This run uses the ASAP7 PDK with modified .lib files. The gates' delay, capacitance and power values were changed, so the results differ from those of the original ASAP7. The other PDK files (.lef, .gds, wire RC) are unchanged.

===== config.mk =====
export PLATFORM = asap7
export DESIGN_NAME = dig_write_arbiter
export DESIGN_NICKNAME = d
export VERILOG_FILES = /design/src/rtl/dig_write_arbiter.sv
export SDC_FILE = /design/constraint.sdc
export NUM_CORES = 1
export LEC_CHECK = 0
export BUFFER_PORTS_ARGS = -buffer_cell BUFx2_ASAP7_75t_R
export CORE_MARGIN = 2
export CORE_UTILIZATION = 52
export CORNER = WC
export DETAILED_ROUTE_END_ITERATION = 8
export PLACE_DENSITY_LB_ADDON = 0.12
export RECOVER_POWER = 50
export SLEW_MARGIN = 20
export SYNTH_ARGS = -nofsm -noshare
export SYNTH_HDL_FRONTEND = slang
export SYNTH_SLANG_ARGS = --single-unit
export WC_NLDM_LIB_FILES = /design/modified/asap7sc7p5t_AO_RVT_SS_nldm_211120.lib /design/modified/asap7sc7p5t_INVBUF_RVT_SS_nldm_220122.lib /design/modified/asap7sc7p5t_OA_RVT_SS_nldm_211120.lib /design/modified/asap7sc7p5t_SIMPLE_RVT_SS_nldm_211120.lib /design/modified/asap7sc7p5t_SEQ_RVT_SS_nldm_220123.lib

===== constraint.sdc =====
# times in ps, capacitances in fF
create_clock -name clk_from_bg -period 400 [get_ports clk_from_bg]
set_input_delay 80 -clock clk_from_bg [delete_from_list [all_inputs] [get_ports clk_from_bg]]
set_output_delay 80 -clock clk_from_bg [all_outputs]
set_load 1 [all_outputs]

===== src/rtl/dig_write_arbiter.sv =====
// Round-robin arbiter sharing the 7-segment display between two write requesters.
// Each write is a single-cycle strobe, followed by a fixed hold time before the next grant.
module dig_write_arbiter #(
    parameter logic [31:0] DIG_ADDR    = 32'hFFFF_F000,
    parameter int unsigned HOLD_CYCLES = 16
) (
    input  logic        clk_from_bg,
    input  logic        rst_from_bg,
    input  logic        req0,
    input  logic [31:0] wdata0,
    output logic        ack0,
    input  logic        req1,
    input  logic [31:0] wdata1,
    output logic        ack1,
    output logic        busy,
    output logic [31:0] cur_val,
    output logic [31:0] addr_2_dig,
    output logic        we_2_dig,
    output logic [31:0] wdata_2_dig
);

    localparam int CNT_W = (HOLD_CYCLES > 1) ? $clog2(HOLD_CYCLES) : 1;
    localparam logic [CNT_W-1:0] HOLD_LOAD = CNT_W'(HOLD_CYCLES - 1);

    typedef enum logic [1:0] {
        IDLE  = 2'd0,
        WRITE = 2'd1,
        HOLD  = 2'd2
    } state_t;

    state_t           state_q, state_d;
    logic             lastGrant_q, lastGrant_d;
    logic             winner_q, winner_d;
    logic [CNT_W-1:0] holdCnt_q, holdCnt_d;
    logic [31:0]      wdata_q, wdata_d;
    logic [31:0]      curVal_q, curVal_d;
    logic             pick;

    // lastGrant resets to 1 so requester 0 wins the first tie.
    always_ff @(posedge clk_from_bg or negedge rst_from_bg) begin
        if (!rst_from_bg) begin
            state_q     <= IDLE;
            lastGrant_q <= 1'b1;
            winner_q    <= 1'b0;
            holdCnt_q   <= '0;
            wdata_q     <= '0;
            curVal_q    <= '0;
        end else begin
            state_q     <= state_d;
            lastGrant_q <= lastGrant_d;
            winner_q    <= winner_d;
            holdCnt_q   <= holdCnt_d;
            wdata_q     <= wdata_d;
            curVal_q    <= curVal_d;
        end
    end

    always_comb begin
        state_d     = state_q;
        lastGrant_d = lastGrant_q;
        winner_d    = winner_q;
        holdCnt_d   = holdCnt_q;
        wdata_d     = wdata_q;
        curVal_d    = curVal_q;
        // Requester 1 wins when alone, or on a tie when requester 0 was served last.
        pick        = req1 & (~req0 | ~lastGrant_q);

        case (state_q)
            IDLE: begin
                if (req0 || req1) begin
                    winner_d    = pick;
                    lastGrant_d = pick;
                    wdata_d     = pick ? wdata1 : wdata0;
                    state_d     = WRITE;
                end
            end
            WRITE: begin
                curVal_d  = wdata_q;
                holdCnt_d = HOLD_LOAD;
                state_d   = HOLD;
            end
            HOLD: begin
                if (holdCnt_q == '0) begin
                    state_d = IDLE;
                end else begin
                    holdCnt_d = holdCnt_q - 1'b1;
                end
            end
            default: state_d = IDLE;
        endcase
    end

    assign we_2_dig    = (state_q == WRITE);
    assign addr_2_dig  = we_2_dig ? DIG_ADDR : 32'h0;
    assign ack0        = we_2_dig & ~winner_q;
    assign ack1        = we_2_dig & winner_q;
    assign busy        = (state_q != IDLE);
    assign cur_val     = curVal_q;
    assign wdata_2_dig = wdata_q;

endmodule


===== asap7_excerpts/config.mk =====
# From asap7/config.mk (excerpt)
# The design's config.mk overrides what is set with ?=.
export DONT_USE_CELLS          = *x1p*_ASAP7* *xp*_ASAP7*
export DONT_USE_CELLS          += SDF* ICG*
export MIN_ROUTING_LAYER       ?= M2
export MIN_CLK_ROUTING_LAYER   ?= M4
export MAX_ROUTING_LAYER       ?= M7

===== asap7_excerpts/tech.lef =====
# From asap7/lef/asap7_tech_1x_201209.lef (excerpt)
LAYER M2
  TYPE ROUTING ;
  DIRECTION HORIZONTAL ;
  WIDTH 0.018 ;
  PITCH 0.045 0.036 ;
END M2
LAYER M3
  TYPE ROUTING ;
  DIRECTION VERTICAL ;
  PITCH 0.036 ;
  WIDTH 0.018 ;
END M3
LAYER M4
  TYPE ROUTING ;
  DIRECTION HORIZONTAL ;
  PITCH 0.048 ;
  WIDTH 0.024 ;
END M4
LAYER M5
  TYPE ROUTING ;
  DIRECTION VERTICAL ;
  PITCH 0.048 ;
  WIDTH 0.024 ;
END M5
LAYER M6
  TYPE ROUTING ;
  DIRECTION HORIZONTAL ;
  PITCH 0.064 ;
  WIDTH 0.032 ;
END M6
LAYER M7
  TYPE ROUTING ;
  DIRECTION VERTICAL ;
  PITCH 0.064 ;
  WIDTH 0.032 ;
  TYPE ROUTING ;
  DIRECTION VERTICAL ;
END M7
# From asap7/lef/asap7sc7p5t_28_R_1x_220121a.lef (excerpt)
SITE asap7sc7p5t
  CLASS CORE ;
  SIZE 0.054 BY 0.270 ;
END asap7sc7p5t

===== asap7_excerpts/setRC.tcl =====
# From asap7/setRC.tcl (excerpt)
# kohm/um and fF/um, for estimates until the routed wires are extracted.
set_layer_rc -layer M2 -resistance 4.62311E-02 -capacitance 1.84542E-01
set_layer_rc -layer M3 -resistance 3.63251E-02 -capacitance 1.53955E-01
set_layer_rc -layer M4 -resistance 2.03083E-02 -capacitance 1.89434E-01
set_layer_rc -layer M5 -resistance 1.93005E-02 -capacitance 1.71593E-01
set_layer_rc -layer M6 -resistance 1.18619E-02 -capacitance 1.76146E-01
set_layer_rc -layer M7 -resistance 1.25311E-02 -capacitance 1.47030E-01
set_wire_rc -signal -resistance 3.23151E-02 -capacitance 1.73323E-01
set_wire_rc -clock -resistance 5.13971E-02 -capacitance 1.44549E-01

===== asap7_excerpts/modified/cells.lib =====
/* modified .lib (not the original values) */
/* An excerpt, not the whole library; the values are the modified ones that the flow read. Cells:
   for some kinds of gate, the type with the most instances after synthesis. Some cells of the worst
   setup path after synthesis are included. Some of that path's arcs have their delay table, with
   only the index points near the path's slews and loads. Further tables are examples, with their
   first few index points only. All files have the units and conditions of the first. Everything
   else is left out. */
/* /design/modified/asap7sc7p5t_AO_RVT_SS_nldm_211120.lib (modified) */
library (asap7sc7p5t_AO_RVT_SS_nldm_211120) {
  delay_model : table_lookup;
  capacitive_load_unit (1,ff);
  leakage_power_unit : "1pW";
  time_unit : "1ps";
  voltage_unit : "1V";
  nom_voltage : 0.63;
  lu_table_template (delay_template_7x7_x1) {
    variable_1 : input_net_transition;
    variable_2 : total_output_net_capacitance;
  }
  cell (AO21x1_ASAP7_75t_R) {
    area : 0.08748;
    leakage_power () {
      value : 1100.94;
    }
    pin (Y) {
      direction : output;
      function : "(A1 * A2) + (B)";
      timing () {
        related_pin : "A1";
        timing_sense : positive_unate;
        timing_type : combinational;
        cell_rise (delay_template_7x7_x1) {
          index_1 ("5, 10");
          index_2 ("0.72, 1.44");
          values ( \
            "24.0398, 29.1553", \
            "25.27, 30.3885" \
          );
        }
      }
    }
    pin (A1) {
      direction : input;
      capacitance : 0.519651;
    }
    pin (A2) {
      direction : input;
      capacitance : 0.533535;
    }
    pin (B) {
      direction : input;
      capacitance : 0.534432;
    }
  }
}
/* /design/modified/asap7sc7p5t_INVBUF_RVT_SS_nldm_220122.lib (modified) */
library (asap7sc7p5t_INVBUF_RVT_SS_nldm_211120) {
  lu_table_template (delay_template_7x7_x1) {
    variable_1 : input_net_transition;
    variable_2 : total_output_net_capacitance;
  }
  power_lut_template (power_template_7x7_x1) {
    variable_1 : input_transition_time;
    variable_2 : total_output_net_capacitance;
  }
  cell (BUFx2_ASAP7_75t_R) {
    area : 0.0729;
    leakage_power () {
      value : 1131.54;
    }
    pin (Y) {
      direction : output;
      function : "A";
      timing () {
        related_pin : "A";
        timing_sense : positive_unate;
        timing_type : combinational;
        cell_fall (delay_template_7x7_x1) {
          index_1 ("10, 20, 40");
          index_2 ("1.44, 2.88");
          values ( \
            "20.833, 24.1218", \
            "23.4005, 26.701", \
            "28.3923, 31.6983" \
          );
        }
      }
      internal_power () {
        related_pin : "A";
        rise_power (power_template_7x7_x1) {
          index_1 ("5, 10, 20");
          index_2 ("1.44, 2.88, 5.76");
          values ( \
            "0.178014, 0.186122, 0.192468", \
            "0.175553, 0.18339, 0.189803", \
            "0.170139, 0.176779, 0.18355" \
          );
        }
      }
    }
    pin (A) {
      direction : input;
      capacitance : 0.49637;
    }
  }
  cell (BUFx3_ASAP7_75t_R) {
    area : 0.08748;
    pin (Y) {
      direction : output;
      function : "A";
      timing () {
        related_pin : "A";
        timing_sense : positive_unate;
        timing_type : combinational;
        cell_fall (delay_template_7x7_x1) {
          index_1 ("20, 40");
          index_2 ("5.76, 11.52, 23.04, 46.08");
          values ( \
            "27.7826, 34.8831, 48.341, 74.8581", \
            "32.7159, 39.8135, 53.1755, 79.6897" \
          );
        }
      }
    }
    pin (A) {
      direction : input;
      capacitance : 0.575953;
    }
  }
  cell (INVx1_ASAP7_75t_R) {
    area : 0.04374;
    leakage_power () {
      value : 431.366;
    }
    pin (Y) {
      direction : output;
      function : "!A";
      timing () {
        related_pin : "A";
        timing_sense : negative_unate;
        timing_type : combinational;
        cell_fall (delay_template_7x7_x1) {
          index_1 ("20, 40, 80");
          index_2 ("1.44, 2.88");
          values ( \
            "15.7095, 22.0754", \
            "21.4155, 29.051", \
            "29.352, 40.0653" \
          );
        }
      }
    }
    pin (A) {
      direction : input;
      capacitance : 0.410924;
    }
  }
}
/* /design/modified/asap7sc7p5t_OA_RVT_SS_nldm_211120.lib (modified) */
library (asap7sc7p5t_OA_RVT_SS_nldm_211120) {
  lu_table_template (delay_template_7x7_x1) {
    variable_1 : input_net_transition;
    variable_2 : total_output_net_capacitance;
  }
  power_lut_template (power_template_7x7_x1) {
    variable_1 : input_transition_time;
    variable_2 : total_output_net_capacitance;
  }
  cell (OA21x2_ASAP7_75t_R) {
    area : 0.10206;
    leakage_power () {
      value : 1771.93;
    }
    pin (Y) {
      direction : output;
      function : "(A1 * B) + (A2 * B)";
      timing () {
        related_pin : "A1";
        timing_sense : positive_unate;
        timing_type : combinational;
        cell_rise (delay_template_7x7_x1) {
          index_1 ("5, 10");
          index_2 ("1.44, 2.88, 5.76");
          values ( \
            "24.1578, 28.7996, 36.9013", \
            "25.3827, 30.0309, 38.1352" \
          );
        }
      }
      internal_power () {
        related_pin : "B";
        when : "(!A1 * A2)";
        rise_power (power_template_7x7_x1) {
          index_1 ("5, 10, 20");
          index_2 ("1.44, 2.88");
          values ( \
            "0.177574, 0.185374", \
            "0.175089, 0.182615", \
            "0.170893, 0.177708" \
          );
        }
      }
    }
    pin (A1) {
      direction : input;
      capacitance : 0.374494;
    }
    pin (A2) {
      direction : input;
      capacitance : 0.396335;
    }
    pin (B) {
      direction : input;
      capacitance : 0.388074;
    }
  }
}
/* /design/modified/asap7sc7p5t_SIMPLE_RVT_SS_nldm_211120.lib (modified) */
library (asap7sc7p5t_SIMPLE_RVT_SS_nldm_211120) {
  lu_table_template (delay_template_7x7_x1) {
    variable_1 : input_net_transition;
    variable_2 : total_output_net_capacitance;
  }
  cell (AND2x2_ASAP7_75t_R) {
    area : 0.08748;
    leakage_power () {
      value : 1829.35;
    }
    pin (Y) {
      direction : output;
      function : "(A * B)";
      timing () {
        related_pin : "A";
        timing_sense : positive_unate;
        timing_type : combinational;
        cell_rise (delay_template_7x7_x1) {
          index_1 ("5, 10");
          index_2 ("1.44, 2.88, 5.76");
          values ( \
            "29.7482, 35.713, 46.2189", \
            "31.2473, 37.2092, 47.7224" \
          );
        }
      }
    }
    pin (A) {
      direction : input;
      capacitance : 0.357997;
    }
    pin (B) {
      direction : input;
      capacitance : 0.39231;
    }
  }
  cell (NAND2x1_ASAP7_75t_R) {
    area : 0.08748;
    leakage_power () {
      value : 581.343;
    }
    pin (Y) {
      direction : output;
      function : "(!A) + (!B)";
      timing () {
        related_pin : "A";
        timing_sense : negative_unate;
        timing_type : combinational;
        cell_rise (delay_template_7x7_x1) {
          index_1 ("40, 80");
          index_2 ("2.88, 5.76, 11.52");
          values ( \
            "43.8021, 62.7669, 101.23", \
            "58.5762, 78.7151, 117.294" \
          );
        }
      }
    }
    pin (A) {
      direction : input;
      capacitance : 0.971144;
    }
    pin (B) {
      direction : input;
      capacitance : 0.970666;
    }
  }
  cell (NOR2x1_ASAP7_75t_R) {
    area : 0.08748;
    leakage_power () {
      value : 1325.48;
    }
    pin (Y) {
      direction : output;
      function : "(!A * !B)";
      timing () {
        related_pin : "A";
        timing_sense : negative_unate;
        timing_type : combinational;
        cell_rise (delay_template_7x7_x1) {
          index_1 ("5, 10");
          index_2 ("0.72, 1.44, 2.88");
          values ( \
            "15.3392, 20.4543, 30.5729", \
            "17.1345, 22.2875, 32.4477" \
          );
        }
      }
    }
    pin (A) {
      direction : input;
      capacitance : 0.742762;
    }
    pin (B) {
      direction : input;
      capacitance : 0.754967;
    }
  }
  cell (OR3x1_ASAP7_75t_R) {
    area : 0.08748;
    leakage_power () {
      value : 745.079;
    }
    pin (Y) {
      direction : output;
      function : "(A) + (B) + (C)";
      timing () {
        related_pin : "A";
        timing_sense : positive_unate;
        timing_type : combinational;
        cell_rise (delay_template_7x7_x1) {
          index_1 ("5, 10, 20");
          index_2 ("0.72, 1.44, 2.88");
          values ( \
            "18.8658, 23.6451, 32.8034", \
            "20.5761, 25.379, 34.5804", \
            "23.9869, 28.7643, 37.8611" \
          );
        }
      }
    }
    pin (A) {
      direction : input;
      capacitance : 0.395409;
    }
    pin (B) {
      direction : input;
      capacitance : 0.36785;
    }
    pin (C) {
      direction : input;
      capacitance : 0.368225;
    }
  }
  cell (TIEHIx1_ASAP7_75t_R) {
    area : 0.04374;
    leakage_power () {
      value : 0.891531;
    }
    pin (H) {
      direction : output;
      function : "1";
    }
  }
  cell (XNOR2x2_ASAP7_75t_R) {
    area : 0.16038;
    leakage_power () {
      value : 2361.57;
    }
    pin (Y) {
      direction : output;
      function : "(A * B) + (!A * !B)";
      timing () {
        related_pin : "A";
        timing_sense : positive_unate;
        timing_type : combinational;
        when : "B";
        cell_rise (delay_template_7x7_x1) {
          index_1 ("5, 10, 20");
          index_2 ("1.44, 2.88");
          values ( \
            "30.2923, 35.8828", \
            "31.5495, 37.1419", \
            "34.0272, 39.6094" \
          );
        }
      }
    }
    pin (A) {
      direction : input;
      capacitance : 0.839038;
    }
    pin (B) {
      direction : input;
      capacitance : 0.798676;
    }
  }
}
/* /design/modified/asap7sc7p5t_SEQ_RVT_SS_nldm_220123.lib (modified) */
library (asap7sc7p5t_SEQ_RVT_SS_nldm_220123) {
  lu_table_template (delay_template_7x7) {
    variable_1 : input_net_transition;
    variable_2 : total_output_net_capacitance;
  }
  power_lut_template (passive_power_template_7x1) {
    variable_1 : input_transition_time;
  }
  cell (DFFASRHQNx1_ASAP7_75t_R) {
    area : 0.37908;
    leakage_power () {
      value : 2202.41;
    }
    pin (QN) {
      direction : output;
      function : "IQN";
      timing () {
        related_pin : "CLK";
        timing_sense : non_unate;
        timing_type : rising_edge;
        cell_fall (delay_template_7x7) {
          index_1 ("5, 10, 20");
          index_2 ("2.88, 5.76");
          values ( \
            "105.972, 126.933", \
            "107.865, 128.812", \
            "111.622, 132.578" \
          );
        }
      }
    }
    pin (CLK) {
      direction : input;
      capacitance : 0.447001;
      internal_power () {
        when : "(!D * !RESETN * !SETN * !QN)";
        rise_power (passive_power_template_7x1) {
          index_1 ("5, 10");
          values ( \
            "0.299298, 0.297081" \
          );
        }
      }
    }
    pin (D) {
      direction : input;
      capacitance : 0.543645;
    }
    pin (RESETN) {
      direction : input;
      capacitance : 0.725146;
    }
    pin (SETN) {
      direction : input;
      capacitance : 1.0572;
    }
    ff (IQN,IQNN) {
      clear : "!SETN";
      clocked_on : "CLK";
      next_state : "!D";
      preset : "!RESETN";
    }
  }
}

The following results are with the modified .lib, not the original.
==> The excerpt's cells in the synthesized netlist <==
{ "synth_cell_usage": {"columns": ["cell", "n", "area_um2"], "rows": [
  ["BUFx2", 83, 6.051],
  ["DFFASRHQNx1", 72, 27.294],
  ["INVx1", 72, 3.149],
  ["OA21x2", 35, 3.572],
  ["OR3x1", 35, 3.062],
  ["AO21x1", 34, 2.974],
  ["AND2x2", 32, 2.799],
  ["BUFx3", 3, 0.262],
  ["NAND2x1", 2, 0.175],
  ["XNOR2x2", 1, 0.160],
  ["NOR2x1", 1, 0.087],
  ["TIEHIx1", 1, 0.044],
  ["other types (13)", 80, 11.270],
  ["all cells", 451, 60.901]
]} }

==> Worst setup path after synthesis, arc by arc <==
OpenSTA, ideal clock, no wires.
{ "synth_launch": {"path_kind": "reg2out", "launch_clock_arrival_ps": 0.0} }
{ "synth_arcs": {"columns": ["cell", "arc", "edges", "input_slew_ps", "load_fF", "arc_delay_ps", "out_arrival_ps"], "rows": [
  ["DFFASRHQNx1", "CLK -> QN", "rise -> fall", 0.0, 4.75, 117.7, 117.7],
  ["NAND2x1", "A -> Y", "fall -> rise", 79.1, 3.03, 59.3, 177.0],
  ["INVx1", "A -> Y", "rise -> fall", 69.3, 2.76, 36.3, 213.3],
  ["BUFx3", "A -> Y", "fall -> fall", 39.3, 14.49, 43.1, 256.4],
  ["BUFx2", "A -> Y", "fall -> fall", 38.7, 1.00, 27.1, 283.4]
]} }
{ "synth_capture": {"arrival_time_ps": 283.4, "required_ps": 320.0, "path_slack_ps": 36.6} }

The following results are with the modified .lib, not the original.
==> metrics.txt <==
Final Slew Violations 0; Initial Utilization 53.8%; number of buffers created by CTS 9; core footprint around 110 um^2; GRT Util Overall under 10%; Worst EP arrival between 200 and 300 ps; Final Cycle Share 94.3%; synthesized flop and latch total 72; vias in the first global route roughly 4000; most frequent cells in the layout BUFx2, DFFASRHQNx1, TIEHIx1, INVx1; IO Port Bufs between 150 and 200; Clock Tree Buf Depth 2; min cycle time layout roughly 380 ps; RSZ-0062 raised after global routing false; Reg clk slew, reported paths between 20 and 30 ps; Finished Cell Area approximately 70 um^2; CP required approximately 320 ps; first-pass GRT wire length approximately 2200 um; Area after DPL 67.8 um^2; drt first-iter violations approximately 110; final WL roughly 1500 um; clock sinks a little over 70; synthesized area slightly above 60 um^2; grt ovf 0; Post-synth ARST share between 90% and 100%; setup TNS 0 ps; Final Hold Viols 0; CP endpoint kind output port; Final Skew 4.63 ps; die height between 10 and 15 um; # diodes 0; post-synth cell types 25; commonest non-fill, non-tap cell in the layout BUFx2; largest net degree at the start of global routing 33; DRC violation count after routing 0; status completed; max cap viols 0; Worst setup SP type register; Peak supply drop between 0.007 and 0.008 V; routed vias 4164; CTS H-tree lvls 3; layout overhead on the synthesized area 14.2%; Clock Root Buffer BUFx4; share of the yosys chip area belonging to registers about 45%; iteration count of the initial detailed-routing pass 3; maximum clock frequency 2650 MHz; Critical R2R Capture wdata_2_dig[5]$_DFFE_PN0P_; floorplan row count 39; die area between 200 and 250 um^2; Mapped Avg Cell Area between 0.1 and 0.15 um^2; Vias per Instance between 6 and 7; R2R depth 6; Max-slew headroom 51.3%; crit path max fanout 22; Reg-to-Reg Start state_q[1]$_DFFE_PN0P_; Crit Path Class register to output port; Worst R2R Setup Slack around 48 ps; Post-DP HPWL about 1100 um; Setup Viol. Count Final 0; Yosys warnings 1; Synth Instances roughly 450; worst hold-check slack about 28 ps; antenna viol nets, final 0; Synth Flop Type DFFASRHQNx1; Die Wd around 15 um; Net count, final 660; Worst-Skew Late Latency between 60 and 70 ps; share of layout cells above drive strength 1 48.6%; io pins around 170; Power Dens Cells approximately 16000 nW/um^2; Leakage around 0.40 uW; M2 WL 523 um; DR WL M4 191 um; wire per inst 2.17 um; GPL Wtd Cong about 0.56; M3 wire len about 660 um; class of the worst hold path primary input to async pin; Worst-Margin Slew around 160 ps; CTS tree built
critical path: stages (launching register included):
cell and delay (ps):
DFFASRHQNx1 96, INVx1 40, NAND2x2 34, INVx4 34, BUFx2 28
state kept, by name (all words and copies together), names as in the netlist:
name,count
cur_val,32
holdCnt_q,4
lastGrant_q,1
state_q,2
wdata_2_dig,32
winner_q,1
synth_stat cells (2+ instances only):
cell         instances  area, um^2
OR3x1               35        3.06
OAI21x1              2       0.233
AND2x2              32        2.80
NAND2x1              2       0.175
AO21x1              34        2.97
BUFx2               83        6.05
INVx1               72        3.15
BUFx3                3       0.262
AND3x1               2       0.175
OA21x2              35        3.57
BUFx6f              34        4.96
DFFASRHQNx1         72        27.3
OA22x2              32        4.67
OAI22x1              2       0.292
repair_timing:
| item | CTS | global route |
|---|---|---|
| hold buffers | 0 | 0 |
| resized for setup | 2 | 1 |
| setup endpoints to repair | 22 | 21 |
| setup buffers | 2 | 0 |
logic make-up (layout without fill, tap and decap cells):
kind of cell | count (synthesis) | after routing | share of synthesized area (%)
DFF | 72 | 72 | 44.8
buffers and inverters | 194 | 258 | 24.2
xor gates and xnor gates | 1 | 1 | 0.263
and+or+nand+nor | 75 | 75 | 10.9
AOI/OAI and AO/OA | 107 | 107 | 19.6
other | 2 | 84 | 0.144
per-stage QoR:
step                cells  utilization (%)  setup WS [ps]  total power [uW]
global placement      657             59.9           36.1              1010
finish                675             61.5           23.0              1120
CTS                   675             61.5           13.1              1130
detailed placement    657             59.9           28.6              1010
floorplan             533                -           36.6              1090
global route          675             61.5           2.46              1160
routing by layer:
| layer | track usage [%] | vias up | part of all wire (%) |
|---|---|---|---|
| M1 | - | 1541 | - |
| M2 | 16.1 | 2206 | 36 |
| M3 | 14.7 | 326 | 45 |
| M4 | 4.64 | 89 | 13 |
| M5 | 3.57 | 2 | 6.2 |
| M6 | 0 | 0 | 0 |
| M7 | 0 | - | 0 |
area by class of cell:
type                            count  area (um^2)
Clock buffer                       10         1.04
Clock inverter                      6        0.539
Fill cell                         619         43.6
Inverter                           73         3.25
Multi-Input combinational cell    183         18.8
Sequential cell                    72         27.3
Tap cell                           78         2.27
Tie cell                           84         3.67
Timing Repair Buffer              169         12.7
worst max path at each step:
stage	slack [ps]	start	endpoint
finish	23	state_q[0]$_DFFE_PN0P_	addr_2_dig[26]
global route	2	state_q[0]$_DFFE_PN0P_	addr_2_dig[26]
CTS	13	state_q[0]$_DFFE_PN0P_	addr_2_dig[26]
detailed placement	29	state_q[0]$_DFFE_PN0P_	addr_2_dig[26]
global placement	36	state_q[1]$_DFFE_PN0P_	addr_2_dig[15]
floorplan	37	state_q[1]$_DFFE_PN0P_	addr_2_dig[12]
report_power, final:
part	internal, uW	total, uW	switching [uW]
Sequential	423	446	22.6
Clock	54.6	115	60.0
Combinational	330	561	230
No activity file was read; power rests on OpenSTA's default activity.
